File: config.mk
export PLATFORM = asap7
export DESIGN_NAME = serial_adder
export DESIGN_NICKNAME = d
export VERILOG_FILES = /design/src/rtl/serial_adder.sv
export SDC_FILE = /design/constraint.sdc
export NUM_CORES = 1
export LEC_CHECK = 0
export ABC_AREA = 1
export BUFFER_PORTS_ARGS = -buffer_cell BUFx2_ASAP7_75t_R
export CORE_MARGIN = 1.5
export CORE_UTILIZATION = 35
export CORNER = BC
export DETAILED_ROUTE_END_ITERATION = 7
export GPL_ROUTABILITY_DRIVEN = 1
export GPL_TIMING_DRIVEN = 0
export PLACE_DENSITY = 0.53
export SYNTH_ARGS = -nofsm -noshare
export SYNTH_HDL_FRONTEND = slang
export SYNTH_SLANG_ARGS = --single-unit
File: constraint.sdc
# times in ps, capacitances in fF
create_clock -name clk -period 460 [get_ports clk]
set_clock_uncertainty 5 [all_clocks]
set_input_delay 46 -clock clk [delete_from_list [all_inputs] [get_ports clk]]
set_output_delay 46 -clock clk [all_outputs]
set_load 5 [all_outputs]
File: src/rtl/serial_adder.sv
// Bit-serial adder/subtractor: captures operands on start, processes one bit
// per cycle LSB first, and presents the registered result with a one-cycle done pulse.
module serial_adder #(
    parameter int unsigned WIDTH = 8
) (
    input  logic             clk,
    input  logic             reset,
    input  logic             start,
    input  logic             sub,
    input  logic [WIDTH-1:0] a,
    input  logic [WIDTH-1:0] b,
    output logic             busy,
    output logic             done,
    output logic [WIDTH-1:0] s,
    output logic             c
);

    localparam int unsigned CW = $clog2(WIDTH);
    localparam logic [CW-1:0] LAST = CW'(WIDTH - 1);

    typedef enum logic [1:0] {
        IDLE = 2'd0,
        ADD  = 2'd1,
        DONE = 2'd2
    } state_t;

    state_t           state_q, state_d;
    logic [WIDTH-1:0] a_q, a_d;
    logic [WIDTH-1:0] b_q, b_d;
    logic [WIDTH-1:0] res_q, res_d;
    logic [WIDTH-1:0] s_q, s_d;
    logic [CW-1:0]    cnt_q, cnt_d;
    logic             carry_q, carry_d;
    logic             c_q, c_d;
    logic             busy_q, busy_d;
    logic             done_q, done_d;
    logic             sum_bit;
    logic             carry_nx;

    // Next-state, datapath and registered-output logic
    always_comb begin
        state_d  = state_q;
        a_d      = a_q;
        b_d      = b_q;
        res_d    = res_q;
        s_d      = s_q;
        c_d      = c_q;
        cnt_d    = cnt_q;
        carry_d  = carry_q;
        sum_bit  = a_q[0] ^ b_q[0] ^ carry_q;
        carry_nx = (a_q[0] & b_q[0]) | (a_q[0] & carry_q) | (b_q[0] & carry_q);

        case (state_q)
            IDLE: begin
                if (start) begin
                    a_d     = a;
                    b_d     = sub ? ~b : b;
                    carry_d = sub;
                    cnt_d   = '0;
                    state_d = ADD;
                end
            end
            ADD: begin
                a_d     = a_q >> 1;
                b_d     = b_q >> 1;
                res_d   = {sum_bit, res_q[WIDTH-1:1]};
                carry_d = carry_nx;
                cnt_d   = cnt_q + CW'(1);
                // Outputs only update with the completed result, never mid-shift
                if (cnt_q == LAST) begin
                    s_d     = {sum_bit, res_q[WIDTH-1:1]};
                    c_d     = carry_nx;
                    state_d = DONE;
                end
            end
            DONE: begin
                state_d = IDLE;
            end
            default: begin
                state_d = IDLE;
            end
        endcase

        busy_d = (state_d != IDLE);
        done_d = (state_d == DONE);
    end

    // State register
    always_ff @(posedge clk) begin
        if (reset) begin
            state_q <= IDLE;
            a_q     <= '0;
            b_q     <= '0;
            res_q   <= '0;
            s_q     <= '0;
            c_q     <= 1'b0;
            cnt_q   <= '0;
            carry_q <= 1'b0;
            busy_q  <= 1'b0;
            done_q  <= 1'b0;
        end else begin
            state_q <= state_d;
            a_q     <= a_d;
            b_q     <= b_d;
            res_q   <= res_d;
            s_q     <= s_d;
            c_q     <= c_d;
            cnt_q   <= cnt_d;
            carry_q <= carry_d;
            busy_q  <= busy_d;
            done_q  <= done_d;
        end
    end

    assign busy = busy_q;
    assign done = done_q;
    assign s    = s_q;
    assign c    = c_q;

endmodule
==> summary.md, run 1 <==
The fraction of final layout cells sized beyond drive strength 1 came out at 0.286. In this run the worst hold path is classified as primary input to register. Counting along the longest clock path gives a buffer depth of 2. Element type at the critical path start: a register.

The analysis attributes to cell leakage a power of 0.0215 uW. Counting buffers and inverters, the worst setup path is 4 cells deep. The H-tree generated during clock tree synthesis spans 2 levels. The M4 wire length came out at 27 um. The flow ran to the end, and the final reports show no timing, DRC or antenna violations.

The tree built by TritonCTS fans out to 39 sinks. The count of endpoints failing setup in the final report was 0; the number of nets with antenna violations after routing was 0. Final cell count without fillers: 339. Dividing total power by cell area gives a power density of 7540 nW/um^2. In this run the critical register-to-register path is captured at s[4]. The detail-routed net length per standard cell is 1.61 um, and the fraction of M4 tracks used by global routing is 0.0145. TritonCTS created 5 clock buffers. The global routing usage summed across all routing layers was 0.0437; the number of remaining DRC errors was 0.

The initial cell density of the core was 0.355. Setup total negative slack on the finished layout was measured at 0 ps. In this run the post-CTS setup repair buffer count came out at 0. The worst register-to-register path begins at cnt_q[0]. Post-synthesis to final-layout area growth: 15.0%. The clock root buffer is BUFx2_ASAP7_75t_R. The worst-case IR drop observed on VDD is 0.00178 V. Entering global routing, the biggest net connects 12 pins. The smallest hold slack was 14.8 ps; the layout net count was 289. Counting instances in the post-synthesis netlist gives the leading cell types as 51 x AOI21x1_ASAP7_75t_R, 39 x DFFHQNx1_ASAP7_75t_R, 36 x INVx1_ASAP7_75t_R, 16 x NOR3x1_ASAP7_75t_R, 14 x OAI21x1_ASAP7_75t_R. The routing usage on M3 came out at 0.0764. In this design, the stage delay of the slowest critical-path cell is 41 ps. The logic depth of the worst register-to-register path is 4.

The later-pin clock latency in the skew report is 39 ps. The share of the synthesized area in the top cell type was 0.354; the number of nets in the synthesized netlist was 254. For the global placer's final weighted congestion, the log shows 0.494. The endpoint required time on the critical path is 409 ps. For the number of warnings reported in the yosys synthesis log, the log shows 1. At the worst endpoint, the arrival time is 169 ps. The slack of the critical path is 240 ps, and the total congestion overflow after global routing is 0. For this run, the detailed router's first-pass iteration total came to 2. 31 I/O pins were placed. The run gives 158 sq um as the die area. Number of pins with negative max-slew slack in the final report: 0. The register-to-register setup slack was 290 ps; the routed length on M2 was 261 um. From bottom edge to top edge, the die measures 12.6 um.

The slowest library cell on the worst path is DFFHQNx1_ASAP7_75t_R. TritonCTS built the clock tree. Using the TritonRoute via totals, the vias-per-cell ratio works out to 5.56. The top fanout value on the critical path is 10, and the post-route clock period utilization is 0.479. Sorting the synthesized cells by area gives the leading types as DFFHQNx1_ASAP7_75t_R 35%, AOI21x1_ASAP7_75t_R 19%, NOR3x1_ASAP7_75t_R 8.0%.

Yosys instantiated no cell more often than AOI21x1_ASAP7_75t_R. The total area inside the core boundary comes to 90.3 sq um. Number of global-route vias before repair: 1884. The total power after layout was 278 uW; the detailed router's first-iteration violation count was 22. The tools report the wire length of the first global-routing pass as 901 um. Derived from the worst setup path, the maximum achievable clock frequency is 4.54 GHz. For the number of buffers added to fix hold violations after cts, the log shows 0.

The number of buffers and inverters on the critical path is 4. For the detailed-route via count, the log shows 1886. The run gives 0 as the antenna diode count.

The commonest register cell after synthesis is DFFHQNx1_ASAP7_75t_R. The floorplan has 35 rows. The synthesized netlist contains 25 unique library cells. Max-cap violations in this run came to 0. Clock-pin slew was measured on the worst setup and hold paths at 27 ps.

The layer with the highest usage after global routing was M2. The cell taking the most area after synthesis is DFFHQNx1_ASAP7_75t_R. Synthesis produced a netlist whose cell count is 233. Following the worst setup path forward leads to its endpoint at done. For the detailed placement HPWL, the log shows 409 um.

The run gives 32.1 sq um as the synthesized cell area. The amount of wire on M3 after detailed routing is 232 um. The share of synthesized area occupied by flip-flops and latches was 0.354; the total wire length was 546 um. Worst-case headroom to the max-slew limit: 0.735. The clock period minus final worst setup slack is 220 ps.

The most critical setup path has its startpoint at state_q[1]. The flop and latch count out of synthesis came out at 39. Averaged over all synthesized cells, the footprint is 0.138 sq um. The worst setup path is of the register to primary output kind. On the critical path the largest part of the delay comes from buffers and inverters. The hold violation total from the final report was 0.

Setup repair after global routing left no endpoint under its margin. The number of placed instances with taps included is 331. The proportion of synthesized flip-flops having asynchronous set or reset works out to 0. The measured slew at the worst slew-check pin works out to 84.9 ps.

The worst setup path is captured at a primary output. The cell count of the worst hold path is 3. Post-CTS repair changed the size of 0 cells. The horizontal die dimension is 12.6 um, and the M2 track demand over resource in global routing is 0.105. At the placement stage, the worst setup path has a slack of 288 ps.

The number of buffers inserted by port buffering came out at 28. Traced cell by cell, the critical path runs through BUFx6f -> INVx6 -> BUFx4f -> BUFx2.
[cell usage in the layout, fill, tap and decap left out, types with 2 or more instances in the layout]
| cell | count |
|---|---|
| NAND3x1_ASAP7_75t_R | 9 |
| BUFx3_ASAP7_75t_R | 2 |
| BUFx12f_ASAP7_75t_R | 2 |
| AOI21x1_ASAP7_75t_R | 51 |
| NOR3x1_ASAP7_75t_R | 16 |
| OAI21x1_ASAP7_75t_R | 14 |
| NAND2x1_ASAP7_75t_R | 12 |
| NOR2x1_ASAP7_75t_R | 5 |
| OA21x2_ASAP7_75t_R | 4 |
| BUFx2_ASAP7_75t_R | 41 |
| INVx1_ASAP7_75t_R | 36 |
| AO21x1_ASAP7_75t_R | 8 |
| OR2x2_ASAP7_75t_R | 8 |
| DFFHQNx1_ASAP7_75t_R | 39 |
| BUFx6f_ASAP7_75t_R | 4 |
| XOR2x2_ASAP7_75t_R | 8 |
[registers in the layout, summed over array words and instances, names as in the netlist, 2 cells and up]
register  count
cnt_q         3
a_q           8
state_q       2
b_q           8
s             8
res_q         7
[routing by layer]
layer  part of all wire  vias to the layer above
M7                    0                        -
M6                    0                        0
M5                0.048                        0
M4                0.049                       21
M3                 0.42                       55
M2                 0.48                      994
M1                    -                      816
[worst min path at each step]
stage                     startpoint       end
final                           a[2]    a_q[2]
after global routing            a[2]    a_q[2]
after CTS                       a[2]    a_q[2]
after detailed placement    res_q[3]  res_q[2]
after global placement      res_q[3]  res_q[2]
after floorplan             res_q[2]  res_q[1]
[cell families after synthesis]
kind of cell    after synthesis  share of synthesized area
simple gates                 54                      0.211
xor+xnor                      8                     0.0400
buf+inv                      54                      0.117
fa+ha+maj                     1                    0.00636
compound gates               77                      0.271
flops                        39                      0.354
[power breakdown]
part	internal (uW)	switching, uW	total, uW
sequential	136	5.94	142
combinational	24.2	33.7	57.9
clock	34.9	43.1	78.0
[worst reg2reg max path, stage delays in order, from the launching register on]
cell and delay, ps:
DFFHQNx1_ASAP7_75t_R 57, NOR2x1_ASAP7_75t_R 26, NAND2x1_ASAP7_75t_R 44, OAI21x1_ASAP7_75t_R 17, AOI21x1_ASAP7_75t_R 10
[area by class of cell]
cell class,count,area [sq um]
plain buffers,15,1.84
inverters,39,1.92
repair buffers,28,2.04
fillers,475,53.4
multi-input cells,140,17.0
flip-flops and latches,39,11.4
well taps,70,2.04
clock buffers,8,0.744
[through the flow]
step           area (sq um)  utilization
6_report               36.9        0.409
4_1_cts                36.9        0.409
3_3_place_gp           36.2        0.400
2_1_floorplan          32.1            -
5_1_grt                36.9        0.409
3_5_place_dp           36.2        0.400
Note: power is estimated with default switching activity, not from simulation.
==> run 2: changes to the inputs <==
==> constraint.sdc (replaced) <==
# times in ps, capacitances in fF
create_clock -name clk -period 220 [get_ports clk]
set_clock_uncertainty 5 [all_clocks]
set_input_delay 22 -clock clk [delete_from_list [all_inputs] [get_ports clk]]
set_output_delay 22 -clock clk [all_outputs]
set_load 5 [all_outputs]
==> summary.md, run 2 (synthesis gave the netlist of run 1 again) <==
The run finished with clean final reports. The area occupied by registers came out at 11.4 sq um (unchanged). The detailed router's first-iteration violation count was 25 (was 22); the die area was 158 sq um (unchanged).

The total congestion overflow after global routing came out at 0 (unchanged). The number of placement rows came out at 35 (unchanged). For the post-CTS setup repair buffer count, the log shows 0 (unchanged). Top library cells by usage in the layout, fill and taps aside: 51 x AOI21x1_ASAP7_75t_R, 45 x BUFx2_ASAP7_75t_R, 39 x DFFHQNx1_ASAP7_75t_R (was 51 x AOI21x1_ASAP7_75t_R, 41 x BUFx2_ASAP7_75t_R, 39 x DFFHQNx1_ASAP7_75t_R).

The layout net count is 293 (was 289), and the fmax is 5.09 GHz. The post-route clock period utilization was 0.892; the later-pin clock latency in the skew report was 39 ps (about the same). The peak supply drop was 0.00372 V (was 0.00178 V).

Ordered list of cells on the worst path: BUFx6f -> INVx6 -> BUFx4f -> BUFx2 (unchanged). For the number of pins with negative max-slew slack in the final report, the log shows 0 (unchanged). The class of the most critical setup path was register to primary output (unchanged). Post-synthesis to final-layout area growth: 15.9% (was 15.0%).

For the CTS buffer count, the log shows 5 (unchanged). Count of endpoints failing setup in the final report: 0 (unchanged). The detailed-router iteration count before antenna repair came out at 2 (unchanged). The worst-case headroom to the max-slew limit was 0.732 (was 0.735); the wire length of the first global-routing pass was 908 um (was 901 um).

The horizontal die dimension came out at 12.6 um (unchanged). The detailed-route via count was 1890 (was 1886). The slowest library cell on the worst path was DFFHQNx1_ASAP7_75t_R (unchanged). The element type at the critical path start was a register (unchanged). The worst stage delay on the critical path is 41 ps (about the same). The logs give 264 um (was 261 um) for the routed length on M2 and 0 (unchanged) for the hold violation total from the final report. The type of destination of the critical path was a primary output (unchanged). The tools report the global routing usage summed across all routing layers as 0.0439 (was 0.0437).

Initial cell density of the core: 0.355 (unchanged). The critical path data arrival time is 169 ps (about the same), and the detail-routed net length per standard cell is 1.59 um (was 1.61 um). The total power after layout is 583 uW (was 278 uW), and the M4 wire length is 24 um (was 27 um). The count of pins on the block boundary is 31 (unchanged), and the number of H-tree levels is 2 (unchanged). The number of remaining DRC errors was 0 (unchanged); the filler cell count was 475 (unchanged).

The amount of wire on M3 after detailed routing was 232 um (unchanged); the static leakage power was 0.0217 uW (was 0.0215 uW). The measured slew at the worst slew-check pin was 85.9 ps (was 84.9 ps); the global placer's final weighted congestion was 0.494 (unchanged). The die extent in y was 12.6 um (unchanged); the number of global-route vias before repair was 1910 (was 1884). The run gives 0 (unchanged) as the number of nets with antenna violations after routing. The post-CTS clock slew at the launch and capture registers of the worst setup and hold paths works out to 27 ps (about the same). Setup repair after global routing left no endpoint under its margin. The leading cell type in the layout, fill and taps excluded was AOI21x1_ASAP7_75t_R (unchanged).

The tools report the placeable core region as 90.3 sq um (unchanged). The area occupied by multi-input gates is 17.0 sq um (unchanged). The fraction of final layout cells sized beyond drive strength 1 came out at 0.297 (was 0.286).

The tools report the number of cells upsized or downsized after cts as 0 (unchanged). The number of buffers inserted by port buffering is 28 (unchanged). The maximum number of pins on one net before global-route repair is 12 (unchanged), and the number of buffers on the longest clock path is 2 (unchanged). The reported max-cap violation count is 0 (unchanged), and the clock period minus final worst setup slack is 196 ps. For the final setup TNS, the log shows 0 ps (unchanged). The total wire length is 546 um (unchanged). For the antenna diode count, the log shows 0 (unchanged). The cell area power density is 15700 nW/um^2 (was 7540 nW/um^2), and the total number of clock tree sinks is 39 (unchanged).

The tools report the clock root buffer as BUFx2_ASAP7_75t_R (unchanged). The post-detailed-route via-to-cell ratio is 5.51 (was 5.56). TritonCTS built the clock tree. The endpoint required time on the critical path was 193 ps (was 409 ps).

The top fanout value on the critical path works out to 10 (unchanged). Worst hold-check path type: primary input to register (unchanged). The detailed placement HPWL is 409 um (unchanged).
## run 2: cell count changes in the layout (fill, tap and decap cells not counted)
cell | previous run | this run
BUFx2_ASAP7_75t_R | 41 | 45
## run 2: critical path, delay by kind of cell (launching register included)
family                 cells  cell delay (ps)
buffers and inverters      4               81
DFF                        1               41
## run 2: final timing paths
check / depth (start not counted) / start / slack [ps] / to
worst max-delay path: 4 / state_q[1] / 24 / done
worst min register to register: 1 / res_q[7] / 32 / res_q[6]
worst min-delay path: 3 / reset / 2 / res_q[3]
worst max register to register: 4 / cnt_q[0] / 50 / s[4]
## run 2: what timing repair did
action / CTS / global route
hold buffers: 4 / 0
endpoints found under the hold margin: 4 / 0
endpoints found under the setup margin: 0 / 0
## run 2: layout make-up
cell class	count	area share
Tap cell	70	0.0549
Buffer	15	0.0494
Inverter	39	0.0517
Timing Repair Buffer	32	0.0627
Sequential cell	39	0.306
Clock buffer	8	0.0200
Multi-Input combinational cell	140	0.456
## run 2: routing by layer
metal  up-vias  GRT usage  share of wire
M7           -          0              0
M6           0          0              0
M5           0     0.0179          0.046
M4          21     0.0150          0.044
M3          47     0.0772           0.42
M2         998      0.105           0.48
M1         824          -              -
## run 2: metrics by stage
stage	area (sq um)	setup WS [ps]	util	instances	hold WS [ps]
3_5_place_dp	36.2	55.3	0.400	331	33.2
5_1_grt	37.2	15.6	0.412	343	0.252
4_1_cts	37.2	25.9	0.412	343	1.31
2_1_floorplan	32.1	68.6	-	233	21.3
6_report	37.2	23.7	0.412	343	1.81
3_3_place_gp	36.2	54.7	0.400	331	33.1
## run 2: power by group
group          switching, uW  internal, uW  total (uW)
sequential              12.4           285         298
clock                   90.3          73.0         163
combinational           70.8          51.7         123
total                    174           410         583
==> run 3: changes to the inputs <==
--- a/config.mk
+++ b/config.mk
@@ -13,7 +13,7 @@
 export DETAILED_ROUTE_END_ITERATION = 7
 export GPL_ROUTABILITY_DRIVEN = 1
 export GPL_TIMING_DRIVEN = 0
-export PLACE_DENSITY = 0.53
+export PLACE_DENSITY = 0.55
 export SYNTH_ARGS = -nofsm -noshare
 export SYNTH_HDL_FRONTEND = slang
 export SYNTH_SLANG_ARGS = --single-unit
==> summary.md, run 3 (synthesis gave the netlist of run 1 again) <==
The fmax is 5.16 GHz (was 5.09 GHz). Detailed-router iteration count before antenna repair: 2 (unchanged). Ordered list of cells on the worst path: BUFx6f -> INVx6 -> BUFx4f -> BUFx2 (unchanged). Slowest library cell on the worst path: DFFHQNx1_ASAP7_75t_R (unchanged). The static leakage power is 0.0221 uW (was 0.0217 uW). The leading cell type in the layout, fill and taps excluded is AOI21x1_ASAP7_75t_R (unchanged).

Clock root buffer: BUFx2_ASAP7_75t_R (unchanged). For the critical path data arrival time, the log shows 167 ps (was 169 ps). The post-route clock period utilization is 0.881 (was 0.892). The number of buffer and inverter instances along the worst setup path works out to 4 (unchanged).

Top library cells by usage in the layout, fill and taps aside: 51 x AOI21x1_ASAP7_75t_R, 44 x BUFx2_ASAP7_75t_R, 39 x DFFHQNx1_ASAP7_75t_R (was 51 x AOI21x1_ASAP7_75t_R, 45 x BUFx2_ASAP7_75t_R, 39 x DFFHQNx1_ASAP7_75t_R). The hold violation total from the final report was 0 (unchanged). The first element of the critical path is state_q[1] (unchanged). The source of the worst register-to-register timing path was cnt_q[0] (unchanged). The run gives 13 (was 12) as the maximum number of pins on one net before global-route repair.

Cell area power density: 17100 nW/um^2 (was 15700 nW/um^2). The post-synthesis to final-layout area growth is 17.1% (was 15.9%), and the final setup TNS is 0 ps (unchanged). The peak supply drop came out at 0.00404 V (was 0.00372 V). The worst hold-check path type was primary input to register (unchanged). The horizontal die dimension works out to 12.6 um (unchanged). The number of buffers inserted by port buffering is 28 (unchanged). The source of the worst hold timing path is a[3] (was reset).

Type of destination of the critical path: a primary output (unchanged). The number of buffers on the longest clock path is 2 (unchanged). The detail-routed net length per standard cell was 1.55 um (was 1.59 um). Top fanout value on the critical path: 10 (unchanged). The measured slew at the worst slew-check pin came out at 85.5 ps (was 85.9 ps).

The number of nets with antenna violations after routing was 0 (unchanged). The cell class contributing the biggest share of worst-path delay is buffers and inverters (unchanged). Total congestion overflow after global routing: 0 (unchanged). TritonCTS built the clock tree.

The number of cells upsized or downsized after cts is 0 (unchanged). The tools report the element type at the critical path start as a register (unchanged). The run gives 0 (unchanged) as the count of endpoints failing setup in the final report.

For the total wire length, the log shows 533 um (was 546 um). For the detailed placement HPWL, the log shows 405 um (was 409 um). The total number of clock tree sinks is 39 (unchanged), and the number of global-route vias before repair is 1919 (was 1910). The fraction of final layout cells sized beyond drive strength 1 works out to 0.297 (unchanged). The run gives 40 ps (was 39 ps) as the later-pin clock latency in the skew report. For the endpoint required time on the critical path, the log shows 193 ps (about the same).

The clock period minus final worst setup slack works out to 194 ps (was 196 ps). The tools report the utilization after layout as 0.416 (was 0.412). The number of H-tree levels is 2 (unchanged), and the worst-case headroom to the max-slew limit is 0.733 (was 0.732). The CTS buffer count is 5 (unchanged), and the post-detailed-route via-to-cell ratio is 5.66 (was 5.51). The global routing usage summed across all routing layers is 0.0436 (was 0.0439), and the die extent in y is 12.6 um (unchanged). The initial cell density of the core is 0.355 (unchanged), and the reported max-cap violation count is 0 (unchanged). The logs give 0 (unchanged) for the number of remaining DRC errors and 158 sq um (unchanged) for the die area. Setup repair after global routing left no endpoint under its margin.

The detailed router's first-iteration violation count is 19 (was 25). The run gives 909 um (was 908 um) as the wire length of the first global-routing pass. The layout net count is 293 (unchanged). The detailed-route via count came out at 1940 (was 1890). The post-CTS clock slew at the launch and capture registers of the worst setup and hold paths works out to 27 ps (about the same). The flow ran to the end, and the final reports show no timing, DRC or antenna violations.

The class of the most critical setup path is register to primary output (unchanged). The number of pins with negative max-slew slack in the final report was 0 (unchanged); the worst stage delay on the critical path was 41 ps (about the same). The logs give 0.498 (was 0.494) for the global placer's final weighted congestion and 0 (unchanged) for the antenna diode count.

The count of pins on the block boundary is 31 (unchanged), and the post-CTS setup repair buffer count is 0 (unchanged). The number of placement rows is 35 (unchanged), and the placeable core region is 90.3 sq um (unchanged).
[run 3: changes by cell type in the layout (fill, tap and decap cells not counted)]
cell,delta
BUFx2_ASAP7_75t_R,-1
BUFx24_ASAP7_75t_R,+1
[run 3: per-layer routing]
layer  wire length (um)  global-route usage  up-vias
M3                  238              0.0785       56
M6                    0                   0        0
M2                  245               0.105     1035
M5                   24              0.0182        0
M4                   23              0.0115       25
M1                    -                   -      824
M7                    0                   0        -
[run 3: what timing repair did]
action / in CTS / in global routing
hold buffers: 4 / 0
endpoints found under the setup margin: 0 / 0
endpoints found under the hold margin: 4 / 0
[run 3: final timing paths]
kind,to,slack (ps),cells past startpoint
setup reg to reg,s[4],51,4
setup / recovery,done,26,4
hold reg to reg,res_q[6],33,1
hold / removal,a_q[3],0.9,5
[run 3: area by class of cell]
class                      count  area (sq um)
multi-input combinational    140          17.0
clock buffer                   8          1.11
sequential                    39          11.4
fill                         459          52.8
tap                           70          2.04
buffer                        15          1.84
timing repair buffer          32          2.33
inverter                      39          1.92
[run 3: worst reg2reg max path, stage by stage, from the launching register on]
cell and delay, ps:
DFFHQNx1_ASAP7_75t_R 57, NOR2x1_ASAP7_75t_R 27, NAND2x1_ASAP7_75t_R 44, OAI21x1_ASAP7_75t_R 16, AOI21x1_ASAP7_75t_R 9
[run 3: where the power goes]
| group | switching, uW | internal [uW] |
|---|---|---|
| Clock | 94.3 | 128 |
| Sequential | 12.4 | 285 |
| Combinational | 70.7 | 51.7 |
[run 3: metrics by stage]
stage	instances	setup slack, ps	area (sq um)	hold WS [ps]	total power (uW)
after floorplan	233	68.6	32.1	21.3	412
after global placement	331	55.4	36.2	33.1	430
after detailed placement	331	54.3	36.2	33.4	430
after CTS	343	26.1	37.6	0.247	648
after global routing	343	18.8	37.6	0.131	663
final	343	26.1	37.6	0.930	642
